**src/rtl/fir_pkg.sv**
```systemverilog
// Shared types and default widths for the FIR frame sequencer.
// Frame flush behaviour is selected by the FIR_SEQ_FLUSH_EN macro in fir_seq.
package fir_pkg;

  typedef enum logic [2:0] {
    IDLE,
    LOAD,
    FLUSH,
    DRAIN,
    DONE
  } fir_seq_state_t;

  localparam int FIR_DW   = 8;
  localparam int FIR_YW   = 19;
  localparam int FIR_TAPS = 8;

endpackage

```
**src/rtl/fir_seq.sv**
```systemverilog
// Frame sequencer feeding the FIR datapath and forwarding its results with a last marker.
// Define FIR_SEQ_FLUSH_EN to append TAPS-1 zero samples and return the full convolution.
module fir_seq
  import fir_pkg::*;
#(
  parameter int TAPS  = FIR_TAPS,
  parameter int DW    = FIR_DW,
  parameter int YW    = FIR_YW,
  parameter int LEN_W = 8
) (
  input  logic             clock,
  input  logic             reset,
  input  logic             start,
  input  logic [LEN_W-1:0] frame_len,
  output logic             busy,
  output logic             done,
  input  logic             s_valid,
  input  logic [DW-1:0]    s_data,
  output logic             s_ready,
  output logic             fir_valid_in,
  output logic [DW-1:0]    fir_x,
  input  logic [YW-1:0]    fir_y,
  input  logic             fir_valid_out,
  output logic             m_valid,
  output logic [YW-1:0]    m_data,
  output logic             m_last
);

`ifdef FIR_SEQ_FLUSH_EN
  localparam int FLUSH_LEN = TAPS - 1;
  localparam logic [LEN_W-1:0] FLUSH_LAST = LEN_W'(FLUSH_LEN - 1);
`else
  localparam int FLUSH_LEN = 0;
`endif
  localparam logic [LEN_W:0] TOTAL_ADD = (LEN_W+1)'(FLUSH_LEN);
  localparam logic [LEN_W:0] CNT_ONE   = (LEN_W+1)'(1);

  fir_seq_state_t   state_q, state_d;
  logic [LEN_W-1:0] len_q, len_d;
  logic [LEN_W-1:0] in_cnt_q, in_cnt_d;
  logic [LEN_W:0]   out_cnt_q, out_cnt_d;
`ifdef FIR_SEQ_FLUSH_EN
  logic [LEN_W-1:0] flush_cnt_q, flush_cnt_d;
`endif
  logic             done_q, done_d;
  logic             fir_valid_in_q, fir_valid_in_d;
  logic [DW-1:0]    fir_x_q, fir_x_d;
  logic             m_valid_q, m_valid_d;
  logic [YW-1:0]    m_data_q, m_data_d;
  logic             m_last_q, m_last_d;

  logic [LEN_W:0]   total;
  logic             last_out;
  logic             in_frame;

  // Wide enough that len + TAPS - 1 never wraps.
  assign total    = {1'b0, len_q} + TOTAL_ADD;
  assign last_out = (out_cnt_q == total - CNT_ONE);
  assign in_frame = (state_q == LOAD) || (state_q == FLUSH) || (state_q == DRAIN);

  always_comb begin
    state_d        = state_q;
    len_d          = len_q;
    in_cnt_d       = in_cnt_q;
    out_cnt_d      = out_cnt_q;
`ifdef FIR_SEQ_FLUSH_EN
    flush_cnt_d    = flush_cnt_q;
`endif
    done_d         = 1'b0;
    fir_valid_in_d = 1'b0;
    fir_x_d        = '0;
    m_valid_d      = 1'b0;
    m_data_d       = m_data_q;
    m_last_d       = 1'b0;

    case (state_q)
      IDLE: begin
        if (start) begin
          if (frame_len != '0) begin
            len_d     = frame_len;
            in_cnt_d  = '0;
            out_cnt_d = '0;
`ifdef FIR_SEQ_FLUSH_EN
            flush_cnt_d = '0;
`endif
            state_d   = LOAD;
          end else begin
            done_d = 1'b1;
          end
        end
      end
      LOAD: begin
        if (s_valid) begin
          fir_valid_in_d = 1'b1;
          fir_x_d        = s_data;
          in_cnt_d       = in_cnt_q + 1'b1;
          if (in_cnt_q == len_q - 1'b1) begin
`ifdef FIR_SEQ_FLUSH_EN
            state_d = (FLUSH_LEN > 0) ? FLUSH : DRAIN;
`else
            state_d = DRAIN;
`endif
          end
        end
      end
`ifdef FIR_SEQ_FLUSH_EN
      FLUSH: begin
        fir_valid_in_d = 1'b1;
        flush_cnt_d    = flush_cnt_q + 1'b1;
        if (flush_cnt_q == FLUSH_LAST) begin
          state_d = DRAIN;
        end
      end
`endif
      DRAIN: begin
        state_d = state_q;
      end
      DONE: begin
        done_d  = 1'b1;
        state_d = IDLE;
      end
      default: state_d = IDLE;
    endcase

    // Results are counted in every active state, so the final one wins over LOAD/FLUSH moves.
    if (fir_valid_out && in_frame) begin
      m_valid_d = 1'b1;
      m_data_d  = fir_y;
      out_cnt_d = out_cnt_q + CNT_ONE;
      if (last_out) begin
        m_last_d = 1'b1;
        state_d  = DONE;
      end
    end
  end

  always_ff @(posedge clock or negedge reset) begin
    if (!reset) begin
      state_q        <= IDLE;
      len_q          <= '0;
      in_cnt_q       <= '0;
      out_cnt_q      <= '0;
`ifdef FIR_SEQ_FLUSH_EN
      flush_cnt_q    <= '0;
`endif
      done_q         <= 1'b0;
      fir_valid_in_q <= 1'b0;
      fir_x_q        <= '0;
      m_valid_q      <= 1'b0;
      m_data_q       <= '0;
      m_last_q       <= 1'b0;
    end else begin
      state_q        <= state_d;
      len_q          <= len_d;
      in_cnt_q       <= in_cnt_d;
      out_cnt_q      <= out_cnt_d;
`ifdef FIR_SEQ_FLUSH_EN
      flush_cnt_q    <= flush_cnt_d;
`endif
      done_q         <= done_d;
      fir_valid_in_q <= fir_valid_in_d;
      fir_x_q        <= fir_x_d;
      m_valid_q      <= m_valid_d;
      m_data_q       <= m_data_d;
      m_last_q       <= m_last_d;
    end
  end

  assign busy         = (state_q != IDLE);
  assign s_ready      = (state_q == LOAD);
  assign done         = done_q;
  assign fir_valid_in = fir_valid_in_q;
  assign fir_x        = fir_x_q;
  assign m_valid      = m_valid_q;
  assign m_data       = m_data_q;
  assign m_last       = m_last_q;

endmodule

```
**config.mk**
```make
export PLATFORM = asap7
export DESIGN_NAME = fir_seq
export DESIGN_NICKNAME = d
export VERILOG_FILES = /design/src/rtl/fir_pkg.sv /design/src/rtl/fir_seq.sv
export SDC_FILE = /design/constraint.sdc
export NUM_CORES = 1
export LEC_CHECK = 0
export ABC_CLOCK_PERIOD_IN_PS = 633
export BUFFER_PORTS_ARGS = -buffer_cell BUFx2_ASAP7_75t_R
export CORE_UTILIZATION = 45
export CORNER = TC
export CTS_CLUSTER_DIAMETER = 5
export DETAILED_ROUTE_END_ITERATION = 7
export MAX_ROUTING_LAYER = M5
export PLACE_DENSITY = 0.67
export SLEW_MARGIN = 10
export SYNTH_ARGS = -nofsm -noshare
export SYNTH_HDL_FRONTEND = slang
export SYNTH_SLANG_ARGS = --single-unit
```
**constraint.sdc**
```tcl
# times in ps, capacitances in fF
create_clock -name clock -period 633 [get_ports clock]
set_input_delay 189.9 -clock clock [delete_from_list [all_inputs] [get_ports clock]]
set_output_delay 189.9 -clock clock [all_outputs]
set_load 0.5 [all_outputs]
```
==> impl_metrics.json, run 1 <==
{
  "critPathKind": "flop to output pin",
  "power.density_mw_per_mm2": 8940,
  "grt_max_degree": 59,
  "vias_per_cell": 5.85,
  "p_seq_share_pct": 37.5,
  "wl_per_cell_um": 1.53,
  "final_hold_viol_count": 0,
  "p_int_w": 0.000321,
  "ys_async_sr_fraction_pct": 100,
  "syn_area_um2": 44.7,
  "syn_area_per_cell_um2": 0.146,
  "num_antenna_cells": 0,
  "row_count": 36,
  "fin_crit_ps": 439,
  "synth_ff_type": "DFFASRHQNx1",
  "setup_viol_count_final": 0,
  "cts.path.max_buffers": 2,
  "p_clk_share_pct": 16.7,
  "io_buffers": 72,
  "core_area_um2": 96.6,
  "gp_congestion": 0.583,
  "cp.required_ps": 443,
  "p_leak_nw": 37.2,
  "via_count": 2997,
  "dpl.hpwl_um": 582,
  "htreeDepth": 3,
  "dpl_cell_area_um2": 53.3,
  "max_slew_margin_pct": 66.4,
  "p_sw_w": 0.000177,
  "crit_fanout": 10,
  "synth-warning-count": 1,
  "grt_pass1_vias": 2894,
  "m4_usage_pct": 2.18,
  "worstPathArrival_ps": 249,
  "cts_buffers": 9,
  "ir_drop_mv": 2.75,
  "dieArea_um2": 143,
  "grt_use_m3_pct": 12.4,
  "seq_area_frac_synth_pct": 49.2,
  "slew_violations": 0,
  "dieWidth_um": 12.0,
  "drt_pass1_iterations": 2,
  "reg2reg_to": "m_last",
  "hold_buffers": 0,
  "hold_start": "m_data[2]",
  "area_growth_pct": 24.4,
  "pwr-share-comb_pct": 45.8,
  "clock_sinks": 58,
  "drt-initial-drc-count": 71,
  "status": "completed",
  "max_cap_viol_count": 0,
  "final_cell_area_um2": 55.7,
  "rsz0062_at_grt": "no",
  "worst_hold_path.endpoint": "m_data[2]",
  "fillers": 550,
  "fp.dieH_um": 12.0,
  "critPathLaunchType": "flop",
  "netlist_instances": 307,
  "insertion_delay_ps": 63,
  "hold_slack_ps": 68.3,
  "worstMarginPinSlew_ps": 108,
  "start_util_pct": 46.3,
  "drive_gt1_share_pct": 37.3,
  "cts_root_buf": "BUFx2",
  "pin_count": 73,
  "gr-usage-all-layers_pct": 9.05,
  "switching_share_pct": 35.5,
  "tritoncts": "built",
  "synth_area_leaders": "DFFASRHQNx1, AO21x1, AND2x2, XNOR2x2, INVx1",
  "netlist.area_leader.share_pct": 49.2,
  "rr_startpoint": "len_q[1]",
  "cp-end-kind": "output pin",
  "grt_first_pass_wirelength_um": 1320,
  "ant_nets": 0,
  "setup_tns_ps": 0,
  "min_period_over_period_pct": 69.4,
  "ys_ff_latch": 58,
  "cts-resized-gates": 0,
  "register_area_um2": 22.0,
  "reg2reg_depth": 6,
  "min_path_cells": 2,
  "fin_worst_skew_ps": 5.88,
  "postLayoutCoreUtil_pct": 57.6,
  "fin_nets": 475,
  "timing.fmax_mhz": 2280,
  "synthDistinctLibCells": 31,
  "overflow": 0,
  "clkTransAtPathRegs_ps": 32,
  "drc": 0,
  "multi_input_area_um2": 19.1,
  "m2_usage_pct": 16.0,
  "reg2reg_slack_ps": 305,
  "cts_post_setup_buffers_inserted": 0,
  "wirelength_um": 785,
  "grt.busiest_layer": "M2",
  "yosys.area.top_type": "DFFASRHQNx1",
  "min_path_type": "flop to flop"
}
flip-flops by register name, summed over array words and instances, names as in the netlist, 2 cells and up:
name and cells:
fir_x 8, out_cnt_q 9, state_q 2, m_data 19, in_cnt_q 8, len_q 8
cell usage in the layout, fill, tap and decap left out, types with 2 or more instances in the layout:
master	netlist	final
XNOR2x1	2	2
INVx4	0	2
BUFx16f	0	2
XOR2x2	10	10
OR5x1	3	3
DFFASRHQNx1	58	58
OR3x1	12	12
AND3x1	20	20
BUFx3	3	2
XNOR2x2	14	14
BUFx10	0	3
INVx1	49	49
BUFx2	10	82
NAND2x1	8	8
TIEHIx1	1	58
OAI21x1	8	8
OR4x1	7	7
OA21x2	10	10
NAND3x1	2	2
OR2x2	3	3
NOR2x1	9	9
AND2x2	29	29
AO21x1	33	33
AND4x1	4	4
layout make-up:
cell class                      count  area share, %
Clock buffer                       14           2.72
Clock inverter                      2          0.314
Inverter                           50           3.96
Multi-Input combinational cell    182           34.3
Sequential cell                    58           39.5
Tap cell                           72           3.77
Tie cell                           58           4.56
Timing Repair Buffer               76           10.9
metal layers:
metal	part of all wire, %	routed length [um]	up-vias
M7	0	0	-
M6	0	0	0
M5	7.0	55	0
M4	6.6	52	56
M3	45	350	130
M2	42	327	1629
M1	-	-	1182
worst max-delay path, stage by stage (launching register included):
cell         delay, ps
DFFASRHQNx1         73
INVx1               22
AND3x1              58
BUFx2               33
power groups by stage:
stage	Clock, W	Combinational (W)	Sequential, W
2_1_floorplan	0	0.000214	0.000171
3_3_place_gp	0	0.000226	0.000190
3_5_place_dp	0	0.000227	0.000190
4_1_cts	0.0000840	0.000228	0.000187
5_1_grt	0.0000879	0.000240	0.000190
6_report	0.0000830	0.000228	0.000186
Yosys cell counts, types with 7 or more instances:
| master | instances |
|---|---|
| OR3x1 | 12 |
| AO21x1 | 33 |
| DFFASRHQNx1 | 58 |
| OR4x1 | 7 |
| INVx1 | 49 |
| XOR2x2 | 10 |
| AND3x1 | 20 |
| BUFx2 | 10 |
| NOR2x1 | 9 |
| AND2x2 | 29 |
| NAND2x1 | 8 |
| OAI21x1 | 8 |
| XNOR2x2 | 14 |
| OA21x2 | 10 |
kinds of logic after synthesis:
family,after synthesis,synth area share [%]
other,1,0.0978
flip-flops,58,49.2
AO/OA/AOI/OAI,55,11.8
buffers and inverters,66,8.12
AND/OR/NAND/NOR,101,21.4
XOR/XNOR,26,9.39
how the worst max path moves through the flow:
| stage | startpoint | end | slack (ps) | depth (start not counted) |
|---|---|---|---|---|
| 2_1_floorplan | s_valid | in_cnt_q[7] | 269 | 5 |
| 3_3_place_gp | frame_len[3] | out_cnt_q[1] | 223 | 6 |
| 3_5_place_dp | frame_len[3] | out_cnt_q[4] | 220 | 6 |
| 4_1_cts | state_q[0] | s_ready | 192 | 3 |
| 5_1_grt | state_q[0] | s_ready | 180 | 3 |
| 6_report | state_q[0] | s_ready | 194 | 3 |
through the flow:
step           cells  total power, W  setup slack, ps
2_1_floorplan    364        0.000385              269
3_3_place_gp     494        0.000416              223
3_5_place_dp     494        0.000418              220
4_1_cts          510        0.000500              192
5_1_grt          512        0.000518              180
6_report         512        0.000498              194
Note: power is estimated with default switching activity, not from simulation.
==> run 2, diff against run 1 <==
--- a/config.mk
+++ b/config.mk
@@ -5,14 +5,15 @@
 export SDC_FILE = /design/constraint.sdc
 export NUM_CORES = 1
 export LEC_CHECK = 0
-export ABC_CLOCK_PERIOD_IN_PS = 633
+export ABC_AREA = 1
+export ABC_CLOCK_PERIOD_IN_PS = 360
 export BUFFER_PORTS_ARGS = -buffer_cell BUFx2_ASAP7_75t_R
 export CORE_UTILIZATION = 45
 export CORNER = TC
 export CTS_CLUSTER_DIAMETER = 5
 export DETAILED_ROUTE_END_ITERATION = 7
 export MAX_ROUTING_LAYER = M5
-export PLACE_DENSITY = 0.67
+export PLACE_DENSITY = 0.69
 export SLEW_MARGIN = 10
 export SYNTH_ARGS = -nofsm -noshare
 export SYNTH_HDL_FRONTEND = slang
==> constraint.sdc (replaced) <==
# times in ps, capacitances in fF
create_clock -name clock -period 360 [get_ports clock]
set_input_delay 108 -clock clock [delete_from_list [all_inputs] [get_ports clock]]
set_output_delay 108 -clock clock [all_outputs]
set_load 0.5 [all_outputs]
==> impl_metrics.json, run 2 <==
{
  "netlist.area_leader.share_pct": 43.1,
  "vias_per_cell": 5.99,
  "drt_pass1_iterations": 4,
  "clock_sinks": 58,
  "final_cells": 593,
  "status": "completed",
  "worstMarginPinSlew_ps": 108,
  "cp_slowest_stage_delay_ps": 78,
  "io_buffers": 72,
  "pin_count": 73,
  "largest_register_ffs": 19,
  "grt_max_degree": 59,
  "ys_async_sr_fraction_pct": 100,
  "ys_ff_latch": 58,
  "fin_nets": 550,
  "fp.dieH_um": 12.6,
  "layout_common_cells": "BUFx2, INVx1, DFFASRHQNx1, TIEHIx1, NOR2x1",
  "max_cap_viol_count": 0,
  "num_antenna_cells": 0,
  "synthMostInstantiatedCell": "INVx1",
  "wirelength_um": 950,
  "synth_area_leaders": "DFFASRHQNx1, NOR2x1, AO21x1, INVx1, AOI21x1",
  "netlist_instances": 374,
  "rsz0062_at_grt": "no",
  "critPathLaunchType": "flop",
  "register_area_um2": 22.0,
  "dr_wl_m3_um": 422,
  "setup_viol_count_final": 0,
  "cts_buffers": 9,
  "drc": 0,
  "gr-usage-all-layers_pct": 9.78,
  "dp_cells": 576,
  "wl_m4_um": 77,
  "area_growth_pct": 22.4,
  "ant_nets": 0,
  "wl_m2_um": 417,
  "final_hold_viol_count": 0,
  "reg2reg_depth": 9,
  "cp-end-kind": "output pin",
  "row_count": 39,
  "reg2reg_slack_ps": 34,
  "timing.fmax_mhz": 2880,
  "reg2reg_to": "out_cnt_q[0]",
  "synthDistinctLibCells": 30,
  "worstPathArrival_ps": 239,
  "seq_area_frac_synth_pct": 43.1,
  "path_cells": "BUFx3, INVx1, OR3x1, BUFx2",
  "synth_ff_type": "DFFASRHQNx1",
  "rr_startpoint": "m_last",
  "critPathKind": "flop to output pin",
  "fin_crit_ps": 347,
  "hold_slack_ps": 59.1,
  "cp.required_ps": 252,
  "wl_per_cell_um": 1.60,
  "grt_pass1_vias": 3266,
  "power.density_mw_per_mm2": 16700,
  "cp_slowest_cell": "DFFASRHQNx1",
  "syn_area_per_cell_um2": 0.136,
  "slew_violations": 0,
  "postLayoutCoreUtil_pct": 56.0,
  "fillers": 639,
  "multi_input_area_um2": 24.6,
  "dieArea_um2": 160,
  "insertion_delay_ps": 62,
  "mostFrequentLayoutCell": "BUFx2",
  "ir_drop_mv": 5.76,
  "clkTransAtPathRegs_ps": 33,
  "p_leak_nw": 40.2,
  "dieWidth_um": 12.6,
  "grt_first_pass_wirelength_um": 1550,
  "finalWorstSetupSlack_ps": 12.8,
  "setup_tns_ps": 0,
  "min_path_type": "input port to asynchronous set/reset pin",
  "gp_congestion": 0.596,
  "synthTopCellsByCount": "INVx1, DFFASRHQNx1, NOR2x1",
  "dpl.hpwl_um": 744,
  "place_ws_ps": 10.4,
  "drive_gt1_share_pct": 29.3,
  "cts.path.max_buffers": 2,
  "syn_area_um2": 51.0,
  "yosys.area.top_type": "DFFASRHQNx1",
  "min_period_over_period_pct": 96.5,
  "max_slew_margin_pct": 66.4,
  "start_util_pct": 45.8,
  "overflow": 0,
  "synth-warning-count": 1,
  "core_area_um2": 111,
  "tritoncts": "built",
  "crit_fanout": 4,
  "via_count": 3555,
  "fin_worst_skew_ps": 5.83,
  "htreeDepth": 3,
  "drt-initial-drc-count": 70,
  "cts_root_buf": "BUFx2"
}
run 2: worst max-delay path, delay by kind of cell, from the launching register on:
| kind | cells | cell delay (ps) |
|---|---|---|
| flops | 1 | 78 |
| simple gates | 1 | 31 |
| buf+inv | 3 | 67 |
run 2: how the worst max path moves through the flow:
stage / to / slack [ps] / startpoint / cells past startpoint
finish: busy / 13 / m_last / 4
global route: s_ready / 0.8 / state_q[0] / 4
CTS: s_ready / 9 / state_q[0] / 4
detailed placement: out_cnt_q[6] / 10 / frame_len[7] / 8
global placement: out_cnt_q[6] / 17 / frame_len[3] / 8
floorplan: out_cnt_q[6] / 58 / frame_len[7] / 7
run 2: where the power goes:
part           leakage (nW)  switching, W  internal (W)
combinational          28.3      0.000313      0.000255
clock                  2.05     0.0000723     0.0000741
sequential             9.77     0.0000637      0.000261
total                  40.2      0.000449      0.000590
run 2: layout make-up:
| cell class | instances | area share, % |
|---|---|---|
| Timing Repair Buffer | 85 | 10.3 |
| Tie cell | 58 | 4.06 |
| Inverter | 64 | 4.56 |
| Sequential cell | 58 | 35.2 |
| Clock inverter | 2 | 0.280 |
| Multi-Input combinational cell | 234 | 39.5 |
| Clock buffer | 14 | 2.43 |
| Tap cell | 78 | 3.64 |
run 2: kinds of logic (layout without fill, tap and decap cells):
kind of cell / after synthesis / after routing / synth area share (%)
compound gates: 86 / 86 / 17.6
xor+xnor: 14 / 14 / 4.40
buf+inv: 81 / 165 / 8.77
flops: 58 / 58 / 43.1
other cells: 1 / 58 / 0.0857
simple gates: 134 / 134 / 26.1
run 2: repair_timing:
action | 4_1_cts | 5_1_grt
pin swaps | 0 | 1
hold buffers | 0 | 0
setup buffers | 1 | 0
setup endpoints to repair | 1 | 1
gates resized for setup | 1 | 1
run 2: through the flow:
stage	instance area [um2]	total power, W
after floorplan	53.5	0.000817
after global placement	60.5	0.000891
after detailed placement	60.5	0.000896
after CTS	62.3	0.00104
after global routing	62.4	0.00108
final	62.4	0.00104
run 2: per-layer routing:
layer  GRT usage [%]  part of all wire (%)  vias up
M4              2.17                   8.1       29
M3              13.4                    44      165
M1                 -                     -     1395
M6                 -                     0        0
M7                 -                     0        -
M2              18.7                    44     1966
M5              2.75                   3.3        0
==> run 3, diff against run 2 <==
==> constraint.sdc (replaced) <==
# times in ps, capacitances in fF
create_clock -name clock -period 360 [get_ports clock]
set_input_delay 108 -clock clock [delete_from_list [all_inputs] [get_ports clock]]
set_output_delay 108 -clock clock [all_outputs]
set_load 10 [all_outputs]
==> impl_metrics.json, run 3 (same netlist as run 2, synthesis figures left out) <==
{
  "min_period_over_period_pct": 97.4,
  "tritoncts": "built",
  "max_cap_viol_count": 0,
  "worstMarginPinSlew_ps": 106,
  "row_count": 39,
  "pin_count": 73,
  "path_cells": "INVx1, OR3x1, BUFx2",
  "cp-end-kind": "output pin",
  "min_path_type": "input port to asynchronous set/reset pin",
  "dpl_cell_area_um2": 60.5,
  "final_hold_viol_count": 0,
  "timing.fmax_mhz": 2850,
  "wirelength_um": 915,
  "slew_violations": 0,
  "wl_per_cell_um": 1.54,
  "vias_per_cell": 5.85,
  "drive_gt1_share_pct": 29.6,
  "grt_first_pass_wirelength_um": 1540,
  "dpl.hpwl_um": 751,
  "drt-initial-drc-count": 53,
  "start_util_pct": 45.8,
  "grt_max_degree": 25,
  "power.density_mw_per_mm2": 18100,
  "core_area_um2": 111,
  "dieArea_um2": 160,
  "fp.dieH_um": 12.6,
  "drc": 0,
  "grt_pass1_vias": 3365,
  "cp_slowest_cell": "DFFASRHQNx1",
  "cts.path.max_buffers": 2,
  "hold_buffers": 0,
  "fin_worst_skew_ps": 6.14,
  "p_leak_nw": 40.1,
  "mostFrequentLayoutCell": "BUFx2",
  "worstPathArrival_ps": 242,
  "htreeDepth": 3,
  "critPathLaunchType": "flop",
  "crit_buf_inv": 2,
  "status": "completed",
  "postLayoutCoreUtil_pct": 56.0,
  "via_count": 3479,
  "setup_viol_count_final": 0,
  "rsz0062_at_grt": "yes",
  "num_antenna_cells": 0,
  "critPathKind": "flop to output pin",
  "max_slew_margin_pct": 67.0,
  "final_cell_area_um2": 62.4,
  "cp.required_ps": 252,
  "dieWidth_um": 12.6,
  "gr-usage-all-layers_pct": 9.54,
  "gp_congestion": 0.594,
  "crit_fanout": 4,
  "ir_drop_mv": 7.12,
  "io_buffers": 72,
  "fin_nets": 552,
  "clock_sinks": 58,
  "cts_buffers": 9,
  "layout_common_cells": "BUFx2, INVx1, DFFASRHQNx1, TIEHIx1, NOR2x1",
  "clkTransAtPathRegs_ps": 31,
  "cp_top_family": "flip-flops",
  "drt_pass1_iterations": 4,
  "area_growth_pct": 22.3,
  "fin_crit_ps": 350,
  "overflow": 0,
  "cts_root_buf": "BUFx2",
  "ant_nets": 0,
  "setup_tns_ps": 0,
  "insertion_delay_ps": 61,
  "largest_register_ffs": 19,
  "cp_slowest_stage_delay_ps": 81
}
run 3: cell types whose count changed in the layout (fill, tap and decap cells not counted):
cell / delta
BUFx3: +4
INVx3: +2
BUFx10: -1
BUFx6f: -1
INVx4: -1
BUFx2: -1
run 3: metal layers:
layer	part of all wire, %	routed length (um)	GRT usage [%]	vias to the layer above
M1	-	-	-	1399
M2	42	385	17.3	1879
M3	46	420	13.8	174
M4	9.1	83	2.69	27
M5	2.8	26	2.29	0
M6	0	0	-	0
M7	0	0	-	-
run 3: area by class of cell:
cell class | instances | area [um2]
clock inverters | 3 | 0.233
inverters | 64 | 2.84
well taps | 78 | 2.27
tie cells | 58 | 2.54
flip-flops and latches | 58 | 22.0
repair buffers | 87 | 6.58
clock buffers | 13 | 1.31
fillers | 618 | 49.0
multi-input cells | 234 | 24.6
run 3: path summary, 6_finish.rpt:
kind                         startpoint      endpoint  slack, ps  cells past startpoint
setup reg to reg               len_q[2]    state_q[0]         51                      9
hold / removal                    reset      fir_x[2]         54                      1
min in group clock            s_data[6]      fir_x[6]         60                      2
max in group asynchronous         reset     m_data[0]        215                      2
hold reg to reg            out_cnt_q[1]  out_cnt_q[1]         66                      1
setup / recovery                 m_last          busy         10                      3
run 3: timing repair:
action | CTS | global route
setup endpoints to repair | 1 | 2
gates resized for setup | 3 | 0
setup buffers | 1 | 1
run 3: through the flow:
step	total power [W]	hold slack (ps)	std cells	setup slack (ps)
final	0.00113	54.0	595	9.52
after global routing	0.00118	50.5	595	-2.58
after CTS	0.00114	53.6	594	2.65
after detailed placement	0.00100	66.7	577	16.6
after global placement	0.000996	65.8	577	20.8
after floorplan	0.000921	61.6	431	46.9
run 3: power breakdown:
part           internal (W)  switching, W  total [W]  leakage [nW]
Sequential         0.000261     0.0000644   0.000326          9.77
Combinational      0.000258      0.000413   0.000672          28.6
Clock             0.0000635     0.0000708   0.000134          1.79
Total              0.000583      0.000548    0.00113          40.1
run 3: worst register-to-register path, stage by stage (launching register included):
cell and delay (ps):
DFFASRHQNx1 79, BUFx3 34, AND2x2 28, NAND2x1 23, NAND2x1 21, XOR2x2 42, NOR3x1 16, NAND2x1 17
NOR2x1 19, NOR2x1 13
